## src/rtl/register_file32.sv

```systemverilog
// 32 x 32-bit register file: two combinational read ports, one synchronous write port, r0 reads zero.
// Define REGFILE_WRITE_BYPASS_EN to forward same-cycle write data onto matching read ports.
module register_file32 #(
  parameter int DATA_WIDTH = 32,
  parameter int ADDR_WIDTH = 5
) (
  input  logic                  clk,
  input  logic                  reset,
  input  logic [ADDR_WIDTH-1:0] read_reg1,
  input  logic [ADDR_WIDTH-1:0] read_reg2,
  input  logic [ADDR_WIDTH-1:0] write_reg,
  input  logic [DATA_WIDTH-1:0] write_data,
  input  logic                  reg_write,
  output logic [DATA_WIDTH-1:0] read_data1,
  output logic [DATA_WIDTH-1:0] read_data2
);

  localparam int unsigned DEPTH = 2 ** ADDR_WIDTH;

  logic [DATA_WIDTH-1:0] r_regs [DEPTH];
  logic                  w_wr_en;

  // Writes to r0 are dropped here; the read muxes also force r0 to zero.
  assign w_wr_en = reg_write && (write_reg != '0);

  always_ff @(posedge clk) begin
    if (reset) begin
      for (int unsigned i = 0; i < DEPTH; i++) begin
        r_regs[i] <= '0;
      end
    end else if (w_wr_en) begin
      r_regs[write_reg] <= write_data;
    end
  end

  always_comb begin
    read_data1 = '0;
    read_data2 = '0;
    if (read_reg1 != '0) read_data1 = r_regs[read_reg1];
    if (read_reg2 != '0) read_data2 = r_regs[read_reg2];
`ifdef REGFILE_WRITE_BYPASS_EN
    if (w_wr_en && !reset && (read_reg1 == write_reg)) read_data1 = write_data;
    if (w_wr_en && !reset && (read_reg2 == write_reg)) read_data2 = write_data;
`endif
  end

endmodule
```

## config.mk

```make
export PLATFORM = asap7
export DESIGN_NAME = register_file32
export DESIGN_NICKNAME = d
export VERILOG_FILES = /design/src/rtl/register_file32.sv
export SDC_FILE = /design/constraint.sdc
export NUM_CORES = 2
export LEC_CHECK = 0
export ABC_AREA = 1
export BUFFER_PORTS_ARGS = -buffer_cell BUFx2_ASAP7_75t_R
export CAP_MARGIN = 20
export CORE_UTILIZATION = 58
export CORNER = BC
export CTS_CLUSTER_SIZE = 20
export DETAILED_ROUTE_END_ITERATION = 6
export HOLD_SLACK_MARGIN = 5.0
export PLACE_DENSITY_LB_ADDON = 0.2
export RECOVER_POWER = 25
export SYNTH_ARGS = -nofsm -noshare
export SYNTH_HDL_FRONTEND = slang
export SYNTH_SLANG_ARGS = --single-unit
```

## constraint.sdc

```tcl
# times in ps, capacitances in fF
create_clock -name clk -period 215 [get_ports clk]
set_clock_uncertainty 15 [all_clocks]
set_input_delay 21.5 -clock clk [delete_from_list [all_inputs] [get_ports clk]]
set_output_delay 21.5 -clock clk [all_outputs]
set_load 10 [all_outputs]
```

==> results.sh <==
export IMPL_r2r_setup_slack_ps=89
export IMPL_rsz0062_at_grt="yes"
export IMPL_grt_first_pass_wirelength_um=45400
export IMPL_failing_checks="setup timing"
export IMPL_static_leakage_power_nw=739
export IMPL_synth_fp_nets=7471
export IMPL_min_to="r_regs[13][27]"
export IMPL_fmax_mhz=3580
export IMPL_routed_wl_um=32600
export IMPL_track_usage_pct=21.5
export IMPL_globalRoutem2Util_pct=46.5
export IMPL_chipHeight_um=42.0
export IMPL_placed_cell_area_sq_um=999
export IMPL_total_power_mw=15.8
export IMPL_finalCritPeriodShare_pct=130
export IMPL_gr_max_usage_layer="M2"
export IMPL_report_final_setup_viol=154
export IMPL_drive_gt1_share_pct=31.9
export IMPL_worst_tran_pin_value_ps=172
export IMPL_finalWorstSetupSlack_ps=-64.0
export IMPL_ant_nets=0
export IMPL_yosysSeqAreaShare_pct=31.1
export IMPL_synth_avg_cell_area_sq_um=0.125
export IMPL_endpoints_failing_hold=0
export IMPL_coreArea_sq_um=1590
export IMPL_worst_supply_voltage_drop_on_vdd_mv=8.49
export IMPL_synth_lib_cells_used_distinct=34
export IMPL_clock_root_buffer="BUFx8_ASAP7_75t_R"
export IMPL_hold_path_startpoint="write_reg[1]"
export IMPL_clk_pin_slew_ps=17
export IMPL_place_congestion=0.658
export IMPL_via_count=80800
export IMPL_worst_ep_required_time_ps=179
export IMPL_vias_in_the_first_global_route=68600
export IMPL_r2r_cells=4
export IMPL_cts_tree="built"
export IMPL_drt_pass1_iter_count=6
export IMPL_h_tree_level_count=2
export IMPL_critPathCaptureType="primary output"
export IMPL_die_width_um=42.0
export IMPL_synthCells=7421
export IMPL_dominantRegCellSynth="DFFHQNx1_ASAP7_75t_R"
export IMPL_max_flop_register="r_regs"
export IMPL_outcome="complete, but fails checks"
export IMPL_die_area_sq_um=1770
export IMPL_ys_seq_elements=992
export IMPL_layout_common_cells="OAI21x1_ASAP7_75t_R (1,306), BUFx3_ASAP7_75t_R (1,116), DFFHQNx1_ASAP7_75t_R (992)"
export IMPL_final_max_slew_viol_count=0
export IMPL_min_delay_path_class="in2reg"
export IMPL_pin_count_of_the_biggest_net_entering_global_routing=161
export IMPL_fill_cell_instance_count_of_the_final_layout=7923
export IMPL_maxCapViolations=0
export IMPL_top_level_ports=114
export IMPL_global_route_overflow_total=0
export IMPL_grtUsagem3_pct=43.5
export IMPL_worst_hold_path_num_cells=7
export IMPL_yosysWarningCount=1
export IMPL_startpoint_of_the_worst_register_to_register_path="r_regs[9][31]"
export IMPL_initialDrtViolationCount=1601
export IMPL_layout_cells_most_common="OAI21x1_ASAP7_75t_R"
export IMPL_largest_registers="r_regs: 992 flops"
export IMPL_worstSetupStartpointType="flop"
export IMPL_crit_fanout=3
export IMPL_place_port_buffers=113
export IMPL_cts_root_to_sink_buffers=3
export IMPL_finish_net_count=8646
export IMPL_asyncSetResetFlopFracSynth_pct=0
export IMPL_placement_rows=147
export IMPL_flow_area_growth_from_synthesis_pct=17.3
export IMPL_worst_skew_pair_late_latency_ps=85
export IMPL_gr_usage_m4_pct=9.12
export IMPL_start_util_pct=58.6
export IMPL_dpl_hpwl_um=23100
export IMPL_routed_via_density=9.00
export IMPL_max_slew_margin_rel_pct=46.3
export IMPL_post_route_cell_area_sq_um=1090
export IMPL_cts_num_sinks=992
export IMPL_max_ffs_per_register=992
export IMPL_timing_critical_path_arrival_ps=243
export IMPL_route_detailed_wl_per_inst_um=3.63
export IMPL_drc=0
export IMPL_n_antenna_cell=0
export IMPL_power_density_nw_per_um2=14500
export IMPL_worstReg2RegEnd="r_regs[9][31]"
export IMPL_period_minus_slack_ps=279
export IMPL_critical_path_class="reg2out"
export IMPL_mappedNetlistArea_sq_um=929
export IMPL_tritoncts_num_buffers=56
==> cell usage after synthesis (105+ instances only) <==
cell	number	area (sq um)
NOR2x1_ASAP7_75t_R	691	60.4
AO21x1_ASAP7_75t_R	236	20.6
NAND2x1_ASAP7_75t_R	544	47.6
BUFx3_ASAP7_75t_R	105	9.19
BUFx2_ASAP7_75t_R	590	43.0
OAI21x1_ASAP7_75t_R	1306	152
INVx1_ASAP7_75t_R	610	26.7
OR4x1_ASAP7_75t_R	352	35.9
DFFHQNx1_ASAP7_75t_R	992	289
OAI22x1_ASAP7_75t_R	642	93.6
AOI21x1_ASAP7_75t_R	567	66.1
AND2x2_ASAP7_75t_R	391	34.2
==> cells by family (layout without fill, tap and decap cells) <==
group,Yosys count,in the layout,synth area share [%]
buf+inv,1409,2598,9.90
flops,992,992,31.1
compound gates,2839,2839,37.3
simple gates,2181,2181,21.7
==> worst max path at each step <==
stage                        start              to  cells past startpoint
global placement      read_reg2[1]  read_data2[12]                     11
CTS                 r_regs[16][22]  read_data2[22]                      8
finish              r_regs[27][19]  read_data2[19]                      7
floorplan             read_reg1[0]   read_data1[5]                     10
global route        r_regs[27][19]  read_data2[19]                      7
detailed placement    read_reg2[1]  read_data2[22]                     11
==> through the flow <==
| step | hold WS (ps) | instances | setup WS [ps] | setup TNS (ps) | util, % |
|---|---|---|---|---|---|
| finish | 14.9 | 8978 | -64.0 | -4197 | 68.7 |
| global route | 8.33 | 8978 | -73.0 | -4371 | 68.7 |
| CTS | 6.67 | 8799 | -71.9 | -3951 | 67.9 |
| detailed placement | 19.5 | 8078 | -50.5 | -5621 | 63.0 |
| global placement | 19.1 | 8078 | -49.7 | -4807 | 63.0 |
| floorplan | 18.4 | 7421 | -0.974 | -16.1 | - |
==> worst max-delay path, cell delays in order, from the launching register on <==
cell and delay, ps:
DFFHQNx1_ASAP7_75t_R 43, AND2x2_ASAP7_75t_R 20, AOI211x1_ASAP7_75t_R 15, NOR3x1_ASAP7_75t_R 13, NOR2x1_ASAP7_75t_R 12, NOR2x1_ASAP7_75t_R 14
NOR2x2_ASAP7_75t_R 13, BUFx6f_ASAP7_75t_R 18
==> per-layer routing <==
| layer | part of all wire, % | vias up | wire (um) |
|---|---|---|---|
| M6 | 0.28 | 20 | 92 |
| M5 | 4.2 | 77 | 1380 |
| M2 | 28 | 43700 | 9190 |
| M1 | - | 27500 | - |
| M7 | 0.11 | - | 36 |
| M4 | 19 | 1005 | 6280 |
| M3 | 48 | 8403 | 15600 |
==> layout make-up <==
| cell class | count | area (sq um) | area share (%) |
|---|---|---|---|
| multi-input cells | 5020 | 552 | 50.6 |
| flip-flops and latches | 992 | 289 | 26.5 |
| repair buffers | 1908 | 189 | 17.4 |
| inverters | 618 | 29.7 | 2.73 |
| clock buffers | 68 | 18.7 | 1.71 |
| well taps | 368 | 10.7 | 0.984 |
| clock inverters | 4 | 0.481 | 0.0441 |
==> what timing repair did <==
action / in CTS / in global routing
resized for setup: 275 / 67
setup buffers: 428 / 179
cloned: 0 / 0
pin swaps: 243 / 126
endpoints found under the setup margin: 64 / 64
hold endpoints to repair: 982 / 0
hold buffers: 221 / 0
==> power by group <==
group | leakage [nW] | total [mW] | internal (mW) | switching [mW]
registers | 164 | 7.08 | 7.03 | 0.0506
logic | 556 | 3.67 | 1.31 | 2.36
clock network | 19.0 | 5.06 | 2.48 | 2.58
total | 739 | 15.8 | 10.8 | 4.99
No activity file was read; power rests on OpenSTA's default activity.
